<file path="config.mk">
export PLATFORM = ihp-sg13g2
export DESIGN_NAME = elevator_call_panel
export DESIGN_NICKNAME = d
export VERILOG_FILES = /design/src/rtl/elevator_pkg.sv /design/src/rtl/elevator_btn_debounce.sv /design/src/rtl/elevator_call_panel.sv
export SDC_FILE = /design/constraint.sdc
export NUM_CORES = 1
export LEC_CHECK = 0
export BUFFER_PORTS_ARGS = -buffer_cell sg13g2_buf_4
export CELL_PAD_IN_SITES_DETAIL_PLACEMENT = 2
export CELL_PAD_IN_SITES_GLOBAL_PLACEMENT = 2
export CORE_MARGIN = 25
export CORE_UTILIZATION = 38
export DETAILED_ROUTE_END_ITERATION = 6
export PLACE_DENSITY_LB_ADDON = 0.08
export SYNTH_ARGS = -nofsm -noshare
export SYNTH_HDL_FRONTEND = slang
export SYNTH_HIERARCHICAL = 1
export SYNTH_SLANG_ARGS = --single-unit
</file>
<file path="constraint.sdc">
create_clock -name clk -period 2.3 [get_ports clk]
set_input_delay 0.345 -clock clk [delete_from_list [all_inputs] [get_ports clk]]
set_output_delay 0.345 -clock clk [all_outputs]
set_load 0.1 [all_outputs]
</file>
<file path="src/rtl/elevator_pkg.sv">
// Shared definitions for the elevator call panel: FSM encodings and default sizing.
package elevator_pkg;

  localparam int DEF_NUM_FLOORS      = 5;
  localparam int DEF_FLOOR_W         = 3;
  localparam int DEF_DEBOUNCE_CYCLES = 4;

  typedef logic [DEF_FLOOR_W-1:0] floor_t;

  typedef enum logic [1:0] {
    ST_IDLE        = 2'd0,
    ST_ISSUE       = 2'd1,
    ST_WAIT_ARRIVE = 2'd2
  } panel_state_e;

endpackage

</file>
<file path="src/rtl/elevator_btn_debounce.sv">
// Single-button debouncer: level goes high after DEBOUNCE_CYCLES consecutive high samples.
module elevator_btn_debounce #(
  parameter int DEBOUNCE_CYCLES = 4
) (
  input  logic clk,
  input  logic reset,
  input  logic btn,
  output logic level
);

  localparam int CNT_W = $clog2(DEBOUNCE_CYCLES + 1);
  localparam logic [CNT_W-1:0] CNT_MAX = CNT_W'(DEBOUNCE_CYCLES);

  logic [CNT_W-1:0] cnt;

  // Saturates at CNT_MAX so a held button stays debounced-high.
  always_ff @(posedge clk) begin
    if (reset) begin
      cnt <= '0;
    end else if (!btn) begin
      cnt <= '0;
    end else if (cnt != CNT_MAX) begin
      cnt <= cnt + 1'b1;
    end
  end

  assign level = (cnt == CNT_MAX);

endmodule

</file>
<file path="src/rtl/elevator_call_panel.sv">
// Elevator call panel: latches button presses, picks a SCAN target, offers it over valid/ready.
// Optional per-button debounce is enabled with the CALL_PANEL_DEBOUNCE_EN macro.
module elevator_call_panel
  import elevator_pkg::*;
#(
  parameter int NUM_FLOORS = DEF_NUM_FLOORS,
`ifdef CALL_PANEL_DEBOUNCE_EN
  parameter int DEBOUNCE_CYCLES = DEF_DEBOUNCE_CYCLES,
`endif
  parameter int FLOOR_W = DEF_FLOOR_W
) (
  input  logic                  clk,
  input  logic                  reset,
  input  logic [NUM_FLOORS-1:0] btn,
  input  logic [FLOOR_W-1:0]    cur_floor,
  input  logic                  at_floor,
  input  logic                  req_ready,
  output logic                  req_valid,
  output logic [FLOOR_W-1:0]    req_floor,
  output logic                  dir_up,
  output logic [NUM_FLOORS-1:0] pending,
  output logic                  served,
  output logic [FLOOR_W-1:0]    served_floor
);

  // Handshake: req_floor is offered while req_valid is high and is held stable
  // until the cycle req_valid && req_ready; a raised request is never retracted.

  localparam logic [FLOOR_W-1:0] LAST_FLOOR = FLOOR_W'(NUM_FLOORS - 1);

  panel_state_e state_q, state_d;

  logic [NUM_FLOORS-1:0] btn_lvl;
  logic [NUM_FLOORS-1:0] btn_prev;
  logic [NUM_FLOORS-1:0] press;
  logic [NUM_FLOORS-1:0] clr_mask;
  logic                  req_valid_d;
  logic [FLOOR_W-1:0]    req_floor_d;
  logic                  dir_up_d;
  logic [FLOOR_W:0]      pick;

`ifdef CALL_PANEL_DEBOUNCE_EN
  for (genvar g = 0; g < NUM_FLOORS; g++) begin : g_debounce
    elevator_btn_debounce #(
      .DEBOUNCE_CYCLES(DEBOUNCE_CYCLES)
    ) u_debounce (
      .clk   (clk),
      .reset (reset),
      .btn   (btn[g]),
      .level (btn_lvl[g])
    );
  end
`else
  assign btn_lvl = btn;
`endif

  assign press = btn_lvl & ~btn_prev;

  // SCAN pick, returned as {direction, floor}. An out-of-range current floor
  // never matches rule 1 and is measured from floor 0.
  function automatic logic [FLOOR_W:0] pick_target(
    input logic [NUM_FLOORS-1:0] pend,
    input logic [FLOOR_W-1:0]    cur,
    input logic                  up
  );
    logic                 cur_ok;
    logic                 here;
    logic                 found_up;
    logic                 found_dn;
    logic [FLOOR_W-1:0]   cur_eff;
    logic [FLOOR_W-1:0]   near_up;
    logic [FLOOR_W-1:0]   near_dn;
    logic [FLOOR_W-1:0]   lowest;
    logic [FLOOR_W:0]     result;
    cur_ok   = (cur <= LAST_FLOOR);
    cur_eff  = cur_ok ? cur : '0;
    here     = 1'b0;
    found_up = 1'b0;
    found_dn = 1'b0;
    near_up  = '0;
    near_dn  = '0;
    lowest   = '0;
    for (int i = NUM_FLOORS - 1; i >= 0; i--) begin
      if (pend[i]) lowest = FLOOR_W'(i);
      if (pend[i] && (FLOOR_W'(i) > cur_eff)) begin
        found_up = 1'b1;
        near_up  = FLOOR_W'(i);
      end
    end
    for (int i = 0; i < NUM_FLOORS; i++) begin
      if (pend[i] && (FLOOR_W'(i) < cur_eff)) begin
        found_dn = 1'b1;
        near_dn  = FLOOR_W'(i);
      end
      if (pend[i] && cur_ok && (FLOOR_W'(i) == cur)) here = 1'b1;
    end
    if (here)                  result = {up, cur};
    else if (up && found_up)   result = {1'b1, near_up};
    else if (up && found_dn)   result = {1'b0, near_dn};
    else if (!up && found_dn)  result = {1'b0, near_dn};
    else if (!up && found_up)  result = {1'b1, near_up};
    else                       result = {up, lowest};
    return result;
  endfunction

  // A press landing in the same cycle as an arrival at that floor is served at once.
  always_comb begin
    clr_mask = '0;
    for (int i = 0; i < NUM_FLOORS; i++) begin
      clr_mask[i] = at_floor && (cur_floor == FLOOR_W'(i)) && (pending[i] || press[i]);
    end
  end

  always_ff @(posedge clk) begin
    if (reset) begin
      btn_prev     <= '0;
      pending      <= '0;
      served       <= 1'b0;
      served_floor <= '0;
    end else begin
      btn_prev <= btn_lvl;
      pending  <= (pending | press) & ~clr_mask;
      served   <= |clr_mask;
      if (|clr_mask) served_floor <= cur_floor;
    end
  end

  always_comb begin
    state_d     = state_q;
    req_valid_d = req_valid;
    req_floor_d = req_floor;
    dir_up_d    = dir_up;
    pick        = pick_target(pending, cur_floor, dir_up);
    case (state_q)
      ST_IDLE: begin
        if (|pending) begin
          req_floor_d = pick[FLOOR_W-1:0];
          dir_up_d    = pick[FLOOR_W];
          req_valid_d = 1'b1;
          state_d     = ST_ISSUE;
        end
      end
      ST_ISSUE: begin
        if (req_ready) begin
          req_valid_d = 1'b0;
          state_d     = ST_WAIT_ARRIVE;
        end
      end
      ST_WAIT_ARRIVE: begin
        if (at_floor && (cur_floor == req_floor)) state_d = ST_IDLE;
      end
      default: begin
        req_valid_d = 1'b0;
        state_d     = ST_IDLE;
      end
    endcase
  end

  always_ff @(posedge clk) begin
    if (reset) begin
      state_q   <= ST_IDLE;
      req_valid <= 1'b0;
      req_floor <= '0;
      dir_up    <= 1'b1;
    end else begin
      state_q   <= state_d;
      req_valid <= req_valid_d;
      req_floor <= req_floor_d;
      dir_up    <= dir_up_d;
    end
  end

endmodule

</file>
# --- Word-level counts from Yosys, hierarchy flattened ---
# Index checks and enable logic that the tools add are counted.
word_totals:
  reg_bits: 21
classes:
  n_lt_le_gt_ge: 10
  n_eq_ne: 14
  muxes: 40
  n_bitwise: 7
  reduce_logical: 49
ops:
  columns: ["cell", "count"]
  rows:
  - ["3-bit 2-to-1 mux", 14]
  - ["1-bit logical AND", 34]
  - ["1-bit 2-to-1 mux", 17]
  - ["4-bit 2-to-1 mux", 4]
  - ["5-bit AND", 2]
  - ["5-bit NOT", 2]
  - ["5-bit OR reduction", 2]
  - ["2-bit by 3-bit == test with 1-bit output, first input constant", 2]
  - ["3-bit by 2-bit == test with 1-bit output, second input constant", 2]
  - ["2-bit by 3-bit greater-than comparator with 1-bit output, first input constant", 2]
  - ["1-bit by 3-bit less-than comparator with 1-bit output, first input constant", 2]
  - ["2-bit by 3-bit less-than comparator with 1-bit output, first input constant", 2]
  - ["2-bit 2-to-1 mux", 3]
  - ["2-bit != test, second input constant", 3]
  - ["2-bit one-hot mux with 3 select lines", 1]
  - ["3-bit AND reduction", 2]
  - ["1-bit logical OR", 5]
  - ["5-bit bitwise OR", 1]
  - ["4-bit AND reduction", 1]
  - ["4-bit nonzero test", 1]
  - ["1-bit by 3-bit == test with 1-bit output, first input constant", 1]
  - ["3-bit by 1-bit == test with 1-bit output, second input constant", 1]
  - ["3-bit == test", 1]
  - ["3-bit == test, first input constant", 1]
  - ["13 further kinds", 14]

# --- Logic depth before layout (Yosys ltp) ---
# Gate-level depths: netlist of run 1.
logic_depth:
  word_depth: 14
  ltp_mapped: 8
  depth_no_buf: 6

# --- Worst setup path before layout of run 1 ---
# OpenSTA, ideal clock, no wires.
synth_path:
  path_kind: "reg2reg"
  startpoint: "register pending[3]"
  endpoint: "register dir_up"
  setup_time_ns: 0.125
  t_arrival_ns: 1.309
  path_slack_ns: 0.866
  stages_incl_launch_ff: 9
  path_buffers: 2
  period_less_slack_ns: 1.434
  cell_sequence: "dfrbpq_1 > buf_8 > or2_2 > nor4_2 > or3_1 > buf_2 > or3_1 > a21oi_1 > o21ai_1"
synth_via:
  elab_chain_cells: 7
  word_cells_on_any_way: 22
synth_rtl:
  columns: ["item", "line_no", "rtl"]
  rows:
  - ["start, declared", "elevator_call_panel.sv:21", "output logic [NUM_FLOORS-1:0] pending,"]
  - ["start signal, assigned", "elevator_call_panel.sv:122", "pending <= (pending | press) & ~clr_mask;"]
  - ["1-bit logical AND, on equally long branches", "elevator_call_panel.sv:85, elevator_call_panel.sv:91", null]
  - ["1-bit 2-to-1 mux, on equally long branches (2 in series)", "elevator_call_panel.sv:85, elevator_call_panel.sv:91", null]
  - ["1-bit 2-to-1 mux / 1-bit logical AND (equally long branches)", "elevator_call_panel.sv:85, elevator_call_panel.sv:100", null]
  - ["1-bit logical AND, or another cell as far along", "elevator_call_panel.sv:98", "else if (up && found_up) result = {1'b1, near_up};"]
  - ["4-bit nonzero test (no source line) / 4-bit 2-to-1 mux (equally long branches)", null, null]
  - ["4-bit AND reduction (no source line) / 4-bit 2-to-1 mux (equally long branches)", null, null]
  - ["end signal, assigned", "elevator_call_panel.sv:169", "dir_up <= dir_up_d;"]
  - ["end, declared", "elevator_call_panel.sv:20", "output logic dir_up,"]
# Parallel ways exist; a longest one is shown, timed or not.
# A chain may end at the register's enable or synchronous reset.

# --- Worst setup path in the final report of run 1 ---
layout_path:
  startpoint: "input port cur_floor[1]"
  endpoint: "register req_floor[2]"
layout_via:
  elab_chain_cells: 14
  word_cells_on_any_way: 64
layout_rtl:
  columns: ["item", "line_no", "rtl"]
  rows:
  - ["start, declared", "elevator_call_panel.sv:15", "input logic [FLOOR_W-1:0] cur_floor,"]
  - ["3-bit less-or-equal comparator", "elevator_call_panel.sv:75", "cur_ok = (cur <= LAST_FLOOR);"]
  - ["3-bit 2-to-1 mux", "elevator_call_panel.sv:76", "cur_eff = cur_ok ? cur : '0;"]
  - ["3-bit greater-than comparator / 1-bit by 3-bit less-than comparator with 1-bit output (equally long branches)", "elevator_call_panel.sv:85, elevator_call_panel.sv:91", null]
  - ["1-bit logical AND, on equally long branches", "elevator_call_panel.sv:85, elevator_call_panel.sv:91", null]
  - ["1-bit 2-to-1 mux, on equally long branches (4 in series)", "elevator_call_panel.sv:85, elevator_call_panel.sv:91", null]
  - ["1-bit logical AND / 1-bit 2-to-1 mux (equally long branches)", "elevator_call_panel.sv:101, elevator_call_panel.sv:91", null]
  - ["4-bit 2-to-1 mux / 1-bit logical AND (equally long branches)", "elevator_call_panel.sv:101, elevator_call_panel.sv:100", null]
  - ["4-bit 2-to-1 mux", "elevator_call_panel.sv:100", "else if (!up && found_dn) result = {1'b0, near_dn};"]
  - ["4-bit 2-to-1 mux", "elevator_call_panel.sv:99", "else if (up && found_dn) result = {1'b0, near_dn};"]
  - ["4-bit 2-to-1 mux", "elevator_call_panel.sv:98", null]
  - ["3-bit 2-to-1 mux *", "elevator_call_panel.sv:97", "if (here) result = {up, cur};"]
  - ["end signal, assigned", "elevator_call_panel.sv:168", "req_floor <= req_floor_d;"]
  - ["end, declared", "elevator_call_panel.sv:19", "output logic [FLOOR_W-1:0] req_floor,"]
# Mark *: on every way between the ends. The rest lies on a longest branch, timed or not. The select of a mux whose other input is x is not followed.

==> qor.yml, run 1 <==
rsz0062_at_grt: "no"
place.detailed.hpwl_mm: 5.45
whs_path_depth: 2
portBuffers: 25
synthFlopType: "dfrbpq_1"
hold_path.class: "primary input to register"
cp_slowest_stage_delay_ps: 260
wire_per_inst_um: 29.4
dpl.cell_count: 227
drive_gt1_share_pct: 15.7
worst_slack_ps: 853
maxCapViolCount: 0
drv_fanout: 0
power.ir.vdd_worst_uv: 4420
r2r_end: "dir_up$_SDFFE_PP1P_"
timing.rr.start: "pending[3]$_SDFF_PP0_"
clockBufferDepth: 2
yosys-top-cells-count: "dfrbpq_1 (21), a21oi_1 (16), nor2_1 (16), o21ai_1 (16), inv_1 (14)"
setup-violations-final: 0
path_cells: "buf_4 -> buf_1 -> or2_1 -> nor2_2 -> a221oi_1 -> or2_1 -> nand3b_1 -> a221oi_1"
wl_metal3_mm: 2.72
antenna_cells: 0
startpoint_type: "primary input"
hold_violations: 0
yosysMostFrequentCell: "dfrbpq_1"
synth-seq-cells: 21
crit_buf_inv: 2
start_util_pct: 39.5
required_ps: 2360
cts_setup_buffers: 0
dieArea_um2: 17400
clk_pin_slew_ps: 50
num_vias: 1467
grt_antenna_before_repair: 0
wirelength_mm: 6.91
grt_first_pass_wirelength_mm: 11.0
post-place-ws_ps: 675
cts_resized: 0
postSynthCellCount: 179
io_pins: 26
ys_top_cells_by_area: "dfrbpq_1 (40%), a21oi_1 (5.7%), o21ai_1 (5.7%), nor2_1 (4.5%), a221oi_1 (3.4%)"
holdBufCountCts: 0
cts_tree: "built"
min_period_ps: 1450
clk_latency_ps: 200
setup-tns-final_ps: 0
crit_path_end_kind: "register"
clock_skew_ps: 8.57
drt_iter0_markers: 77
drv_slew: 0
cts_sinks: 21
status: "complete, no violations"
yosys.area.top_type_share_pct: 40.2
hold_start: "btn[3]"
die_x_um: 132
clockRootBuffer: "buf_4"
syn2layout_area_growth_pct: 22.2
fmax_mhz: 691
finalCritPeriodShare_pct: 62.9
viasPerCell: 6.24
worst_slew_pin_slew_ps: 257
rr_worst_depth: 7
final_core_util_pct: 48.3
seq_area_frac_synth_pct: 40.2
fin_cells: 235
placed_area_um2: 3040
cp_top_family: "simple AND/OR/NAND/NOR gates"
crit_path_max_fanout: 8
cts_buffers: 5
layout.nets: 246
wl_metal4_um: 352
synthDistinctLibCells: 33
hold_end: "btn_prev[3]$_SDFF_PP0_"
die_y_um: 132
p_per_area_nw_per_um2: 314
overflow: 0
grt_pass1_vias: 1603
relSlewSlack_pct: 89.7
power_mw: 0.981
grt_use_total_pct: 5.59
nWellTaps: 0
grt_max_degree: 9
firstDrtPassIters: 4
wl_metal2_mm: 3.84
arrival_ps: 1500
crit_type: "primary input to register"
antenna_left: 0
rows: 21
slowest_stage: "a221oi_1"
whs_ps: 297
synth-warning-count: 3
highest_layer: "Metal4"
core_area_um2: 6480
syn-cell-area_um2: 2560
fin_area_um2: 3130
htreeDepth: 2
postSynthAreaPerCell_um2: 14.3
synth_top_cell_by_area: "dfrbpq_1"
reg2reg_slack_ps: 910
gp_congestion: 0.484
drcViolationCount: 0
p_leak_nw: 218
## cell usage in the layout (no fill, tap or decap), types with 4 or more instances in the layout
master    Yosys  final
buf_1         4     13
and2_1        5      5
a221oi_1      6      6
inv_1        14     17
a21o_1        5      5
nand3_1       7      7
nand2_1      10     10
nor2_1       16     16
nand3b_1      4      4
dfrbpq_1     21     21
buf_4         2     30
nand2b_1      5      5
nor2b_1       8      8
a21oi_1      16     16
o21ai_1      16     16
tiehi         1     21
a22oi_1       6      6
nor3_1        7      7
## routing by layer
layer,up-vias,global-route usage [%]
Metal1,728,-
Metal2,696,15.0
Metal3,43,7.88
Metal4,0,0.395
Metal5,-,0
## layout make-up
class                   count  area [um2]
clock buffers               5        72.6
clock inverters             3        16.3
fillers                   447        3350
inverters                  15        83.5
multi-input cells         132        1320
flip-flops and latches     21        1030
tie cells                  21         152
repair buffers             38         457
## sequential cells by signal, indices dropped and copies added (netlist names)
name / flops
btn_prev: 5
req_floor: 3
state_q: 2
req_valid: 1
dir_up: 1
served: 1
served_floor: 3
pending: 5
## report_power, final
| group | internal [mW] | switching [mW] |
|---|---|---|
| clock network | 0.0842 | 0.0919 |
| registers | 0.527 | 0.0202 |
| logic | 0.0847 | 0.173 |
## worst max-delay path by stage
stage | from | endpoint | slack (ps) | depth (start not counted)
2_1_floorplan | pending[3]$_SDFF_PP0_ | dir_up$_SDFFE_PP1P_ | 870 | 8
3_3_place_gp | cur_floor[1] | req_floor[1]$_SDFFE_PP0P_ | 740 | 8
3_5_place_dp | cur_floor[1] | req_floor[2]$_SDFFE_PP0P_ | 680 | 8
4_1_cts | cur_floor[1] | req_floor[2]$_SDFFE_PP0P_ | 880 | 8
5_1_grt | cur_floor[1] | req_floor[2]$_SDFFE_PP0P_ | 740 | 8
6_report | cur_floor[1] | req_floor[2]$_SDFFE_PP0P_ | 850 | 8
## cells by family (layout without fill, tap and decap cells)
| kind of cell | Yosys count | after routing | synth area share (%) |
|---|---|---|---|
| other | 1 | 21 | 0.284 |
| AOI/OAI and AO/OA | 49 | 49 | 19.8 |
| muxes | 3 | 3 | 2.13 |
| and+or+nand+nor | 77 | 77 | 27.8 |
| buffers and inverters | 25 | 61 | 8.09 |
| DFF | 21 | 21 | 40.2 |
| xor gates and xnor gates | 3 | 3 | 1.70 |
(Power assumes the default switching activity.)
==> run 2, diff against run 1 <==
--- a/config.mk
+++ b/config.mk
@@ -9,7 +9,7 @@
 export CELL_PAD_IN_SITES_DETAIL_PLACEMENT = 2
 export CELL_PAD_IN_SITES_GLOBAL_PLACEMENT = 2
 export CORE_MARGIN = 25
-export CORE_UTILIZATION = 38
+export CORE_UTILIZATION = 36
 export DETAILED_ROUTE_END_ITERATION = 6
 export PLACE_DENSITY_LB_ADDON = 0.08
 export SYNTH_ARGS = -nofsm -noshare
==> constraint.sdc (replaced) <==
create_clock -name clk -period 1.4 [get_ports clk]
set_input_delay 0.21 -clock clk [delete_from_list [all_inputs] [get_ports clk]]
set_output_delay 0.21 -clock clk [all_outputs]
set_load 0.1 [all_outputs]
==> run 2 against run 1 <==
  * Cell area increased by 1.2%
  * Sequential power grew 65%
  * Via count rose by 0.27%
  * First-iteration DRC count rose by 3.9%
  * Hold slack worse by 130 ps
  * Core utilization down 0.56 points
  * Register-to-register slack got worse by 780 ps
  * Final cell count up 1.7%
  * Flip-flop and latch count unchanged
  * Clock power rose by 60%
  * Setup slack worse by 730 ps
  * Critical endpoint is now req_floor[0]$_SDFFE_PP0P_
  * Highest routed layer unchanged
==> qor.yml, run 2 (synthesis results as in run 1) <==
cts_tree: "built"
wl_metal3_mm: 2.67  # -1.6%
core_area_um2: 6630  # +2.4%
crit_path_end_kind: "register"
maxCapViolCount: 0  # unchanged
cp_slowest_stage_delay_ps: 230  # -30 ps
gp_congestion: 0.480  # -0.77%
highest_layer: "Metal4"
antenna_cells: 0  # unchanged
nWellTaps: 0  # unchanged
cts_sinks: 21  # unchanged
grt_first_pass_wirelength_mm: 10.5  # -4.3%
startpoint_type: "register"
p_per_area_nw_per_um2: 507  # +62%
clk_latency_ps: 190  # about the same
largestRegisters: "btn_prev: 5 flops, pending: 5 flops"
wire_per_inst_um: 27.9  # -5.2%
grt_max_degree: 9  # unchanged
crit_path_max_fanout: 6  # -2
cp_common_cell: "a221oi_1"
drcViolationCount: 0  # unchanged
place.detailed.hpwl_mm: 5.41  # -0.71%
wl_metal2_mm: 3.88  # +1.3%
cts_buffers: 5  # unchanged
required_ps: 1470  # -890 ps
die_x_um: 134  # +1.7%
clock_skew_ps: 5.35  # -3.22 ps
min_period_ps: 1270
syn2layout_area_growth_pct: 23.6
viasPerCell: 6.15  # -1.4%
rsz0062_at_grt: "no"
placed_area_um2: 3060  # +0.90%
power_mw: 1.60  # +63%
fin_area_um2: 3160  # +1.2%
hold_path.class: "primary input to register"
finalCritPeriodShare_pct: 90.9
final_cell_mix: "buf_4 (30), tiehi (21), dfrbpq_1 (20)"
wirelength_mm: 6.66  # -3.6%
num_vias: 1471  # +0.27%
grt_antenna_before_repair: 0  # unchanged
holdBufCountCts: 0  # unchanged
drv_fanout: 0  # unchanged
die_y_um: 134  # +1.7%
setup-tns-final_ps: 0  # unchanged
antenna_left: 0  # unchanged
hold_violations: 0  # unchanged
io_pins: 26  # unchanged
relSlewSlack_pct: 91.4  # +1.6 points
portBuffers: 25  # unchanged
clockBufferDepth: 2  # unchanged
n_fill_cell: 467  # +4.5%
start_util_pct: 38.6  # -0.91 points
path_cells: "buf_1 -> nand2b_1 -> a221oi_1 -> buf_2 -> a21o_1 -> a22oi_1 -> a221oi_1 -> o21ai_1"
htreeDepth: 2  # unchanged
drt_iter0_markers: 80  # +3.9%
arrival_ps: 1340  # -160 ps
dieArea_um2: 18000  # +3.4%
clockRootBuffer: "buf_4"
layout.nets: 250  # +1.6%
clk_pin_slew_ps: 50  # about the same
rows: 21  # unchanged
worst_slew_pin_slew_ps: 216  # -40.9 ps
slowest_stage: "dfrbpq_2"
fmax_mhz: 786
whs_ps: 166  # -131 ps
wl_metal4_um: 101  # -71%
status: "complete, no violations"
p_leak_nw: 221  # +1.4%
final_common_cell: "buf_4"
grt_pass1_vias: 1540  # -3.9%
firstDrtPassIters: 4  # unchanged
setup-violations-final: 0  # unchanged
grt_use_total_pct: 5.22  # -0.36 points
drv_slew: 0  # unchanged
power.ir.vdd_worst_uv: 6860  # +55%
overflow: 0  # unchanged
crit_type: "register to register"
drive_gt1_share_pct: 17.2  # +1.4 points
==> run 2: cell types whose count changed in the layout (fill, tap and decap cells not counted) <==
cell	delta
buf_2	+3
dfrbpq_1	-1
buf_1	+1
dfrbpq_2	+1
==> run 2: layer usage <==
| metal | global-route usage [%] | vias up |
|---|---|---|
| Metal3 | 7.53 | 25 |
| Metal1 | - | 734 |
| Metal4 | 0 | 0 |
| Metal5 | 0 | - |
| Metal2 | 14.1 | 712 |
==> run 2: area by class of cell <==
type                    instances  area [um2]  share of cell area, %
repair buffers                 42         492                   15.5
inverters                      15        83.5                   2.64
flip-flops and latches         21        1030                   32.6
clock buffers                   5        72.6                   2.29
multi-input cells             132        1320                   41.6
tie cells                      21         152                   4.82
clock inverters                 3        16.3                  0.516
==> run 2: repair_timing <==
item / 4_1_cts / 5_1_grt
resized for setup: 0 / 0
setup buffers: 0 / 1
endpoints found under the setup margin: 0 / 2
==> run 2: where the power goes <==
group          total [mW]  switching [mW]  internal [mW]
registers           0.900          0.0334          0.867
clock network       0.281           0.143          0.138
logic               0.422           0.279          0.144
total                1.60           0.454           1.15
==> run 2: path summary, 6_finish.rpt <==
| kind | from | to | slack (ps) | cells past startpoint |
|---|---|---|---|---|
| worst max-delay path | pending[3]$_SDFF_PP0_ | req_floor[0]$_SDFFE_PP0P_ | 130 | 8 |
| worst min-delay path | btn[2] | btn_prev[2]$_SDFF_PP0_ | 170 | 2 |
| worst max register to register | pending[3]$_SDFF_PP0_ | req_floor[0]$_SDFFE_PP0P_ | 130 | 8 |
| worst min register to register | served_floor[0]$_SDFFE_PP0P_ | served_floor[0]$_SDFFE_PP0P_ | 310 | 2 |
==> run 2: critical path, delay by kind of cell (launching register included) <==
kind	cells	cell delay [ps]
AO/OA/AOI/OAI	5	540
buffers and inverters	2	260
flip-flops	1	230
AND/OR/NAND/NOR	1	120
==> run 2: stage by stage <==
step | setup slack [ps] | instances | utilization (%)
2_1_floorplan | 9.36 | 199 | -
3_3_place_gp | 90.3 | 230 | 46.2
3_5_place_dp | 65.3 | 230 | 46.2
4_1_cts | 73.4 | 238 | 47.6
5_1_grt | 19.4 | 239 | 47.7
6_report | 127 | 239 | 47.7
==> run 3, diff against run 2 <==
--- a/config.mk
+++ b/config.mk
@@ -11,7 +11,7 @@
 export CORE_MARGIN = 25
 export CORE_UTILIZATION = 36
 export DETAILED_ROUTE_END_ITERATION = 6
-export PLACE_DENSITY_LB_ADDON = 0.08
+export PLACE_DENSITY = 0.79
 export SYNTH_ARGS = -nofsm -noshare
 export SYNTH_HDL_FRONTEND = slang
 export SYNTH_HIERARCHICAL = 1
==> run 3 against run 2 <==
  * Global-route usage fell by 0.056 points
  * Non-clock buffer count did not move
  * Die area did not move
  * Maximum frequency rose by 0.52%
  * Critical endpoint is now req_floor[2]$_SDFFE_PP0P_
==> qor.yml, run 3 (synthesis results as in run 1) <==
antenna_cells: 0  # unchanged
relSlewSlack_pct: 90.0  # -1.4 points
r2r_end: "req_floor[2]$_SDFFE_PP0P_"
min_period_ps: 1270  # -6.54 ps
die_x_um: 134  # unchanged
p_leak_nw: 224  # +1.2%
grt_pass1_vias: 1568  # +1.8%
core_area_um2: 6630  # unchanged
p_per_area_nw_per_um2: 508  # +0.25%
setup-tns-final_ps: 0  # unchanged
rsz0062_at_grt: "no"
clockRootBuffer: "buf_4"
hold_violations: 0  # unchanged
fmax_mhz: 790  # +0.52%
p_seq_share_pct: 56.0  # -0.2 points
grt_max_degree: 9  # unchanged
hold_start: "btn[3]"
io_pins: 26  # unchanged
overflow: 0  # unchanged
antenna_left: 0  # unchanged
required_ps: 1450  # -20 ps
cts_resized: 0  # unchanged
num_vias: 1419  # -3.5%
switching_share_pct: 28.5  # +0.18 points
final_common_cell: "buf_4"
crit_path_end_kind: "register"
reg2reg_slack_ps: 130  # about the same
startpoint_type: "register"
drcViolationCount: 0  # unchanged
cts_tree: "built"
wire_per_inst_um: 26.8  # -3.9%
arrival_ps: 1320  # -20 ps
drt_iter0_markers: 67  # -16%
firstDrtPassIters: 4  # unchanged
final_cell_mix: "buf_4 (30), tiehi (21), dfrbpq_1 (20)"
crit_path_max_fanout: 6  # unchanged
syn2layout_area_growth_pct: 23.4
holdBufCountCts: 0  # unchanged
nWellTaps: 0  # unchanged
setup-violations-final: 0  # unchanged
dpl.cell_count: 231  # +0.43%
drive_gt1_share_pct: 15.9  # -1.3 points
grt_use_total_pct: 5.17  # -0.056 points
viasPerCell: 5.94  # -3.5%
clk_latency_ps: 190  # about the same
maxCapViolCount: 0  # unchanged
status: "complete, no violations"
layout.nets: 250  # unchanged
worst_slew_pin_slew_ps: 250  # +33.9 ps
largestRegisters: "btn_prev: 5 flops, pending: 5 flops"
cp_slowest_stage_delay_ps: 250  # +20 ps
path_cells: "or2_2 -> o21ai_1 -> nand2_1 -> a221oi_1 -> nand3b_1 -> a221oi_1"
htreeDepth: 2  # unchanged
combPwrFrac_pct: 25.9  # -0.4 points
portBuffers: 25  # unchanged
drv_fanout: 0  # unchanged
start_util_pct: 38.6  # unchanged
place.detailed.hpwl_mm: 5.32  # -1.8%
clk_pin_slew_ps: 50  # about the same
clock_power_share_pct: 18.1  # +0.6 points
whs_ps: 166  # +0.543 ps
n_fill_cell: 461  # -1.3%
die_y_um: 134  # unchanged
wl_metal2_mm: 3.59  # -7.6%
hold_end: "btn_prev[3]$_SDFF_PP0_"
wl_metal3_mm: 2.68  # +0.11%
finalCritPeriodShare_pct: 90.4  # -0.47 points
cp_common_cell: "a221oi_1"
hold_path.class: "primary input to register"
grt_antenna_before_repair: 0  # unchanged
clockBufferDepth: 2  # unchanged
cts_setup_buffers: 0  # unchanged
power.ir.vdd_worst_uv: 4440  # -35%
slowest_stage: "dfrbpq_1"
wirelength_mm: 6.40  # -3.9%
wl_metal4_um: 135  # +34%
fin_cells: 239  # unchanged
p_sw_mw: 0.458  # +0.70%
rows: 21  # unchanged
rr_worst_depth: 6  # -2
grt_first_pass_wirelength_mm: 10.5  # -0.34%
cts_sinks: 21  # unchanged
whs_path_depth: 2  # unchanged
crit_type: "register to register"
dieArea_um2: 18000  # unchanged
intPower_mw: 1.15  # -0.17%
timing.rr.start: "pending[2]$_SDFF_PP0_"
gp_congestion: 0.495  # +3.3%
clock_skew_ps: 4.81  # -0.532 ps
cts_buffers: 5  # unchanged
drv_slew: 0  # unchanged
==> run 3: cell type report <==
cell class	count	area, um2	share of cell area [%]
Clock buffer	5	72.6	2.30
Clock inverter	3	16.3	0.517
Inverter	15	83.5	2.64
Multi-Input combinational cell	132	1320	41.7
Sequential cell	21	1030	32.6
Tie cell	21	152	4.83
Timing Repair Buffer	42	486	15.4
==> run 3: power by group through the flow <==
stage,Combinational (mW),Clock (mW),Sequential (mW)
final,0.415,0.290,0.899
after global routing,0.452,0.331,0.904
after CTS,0.418,0.303,0.899
after detailed placement,0.417,0,0.910
after global placement,0.409,0,0.907
after floorplan,0.182,0,1.02
==> run 3: worst max-delay path by stage <==
stage | start | end | cells after the start
after detailed placement | cur_floor[0] | req_floor[1]$_SDFFE_PP0P_ | 8
after floorplan | pending[2]$_SDFF_PP0_ | dir_up$_SDFFE_PP1P_ | 6
after global routing | pending[2]$_SDFF_PP0_ | req_floor[2]$_SDFFE_PP0P_ | 6
after global placement | cur_floor[0] | req_floor[1]$_SDFFE_PP0P_ | 8
after CTS | pending[2]$_SDFF_PP0_ | req_floor[2]$_SDFFE_PP0P_ | 6
final | pending[2]$_SDFF_PP0_ | req_floor[2]$_SDFFE_PP0P_ | 6
==> run 3: routing by layer <==
metal   global-route usage [%]  share of wire [%]  vias up
Metal4                  0.0515                2.1        0
Metal3                    7.59                 42       23
Metal2                    13.8                 56      662
Metal5                       0                  0        -
Metal1                       -                  -      734
==> run 3: stage by stage <==
| stage | total power, mW | cell area [um2] | worst slack, ps | utilization, % |
|---|---|---|---|---|
| after global placement | 1.32 | 3070 | 70.0 | 46.3 |
| after CTS | 1.62 | 3160 | 125 | 47.6 |
| after detailed placement | 1.33 | 3070 | 19.2 | 46.3 |
| after global routing | 1.69 | 3160 | 8.72 | 47.6 |
| final | 1.60 | 3160 | 134 | 47.6 |
| after floorplan | 1.21 | 2710 | 9.36 | - |
==> run 3: critical path: cells and delay by family (launching register included) <==
family	cells	cell delay [ps]
compound gates	3	470
flops	1	250
simple gates	3	420
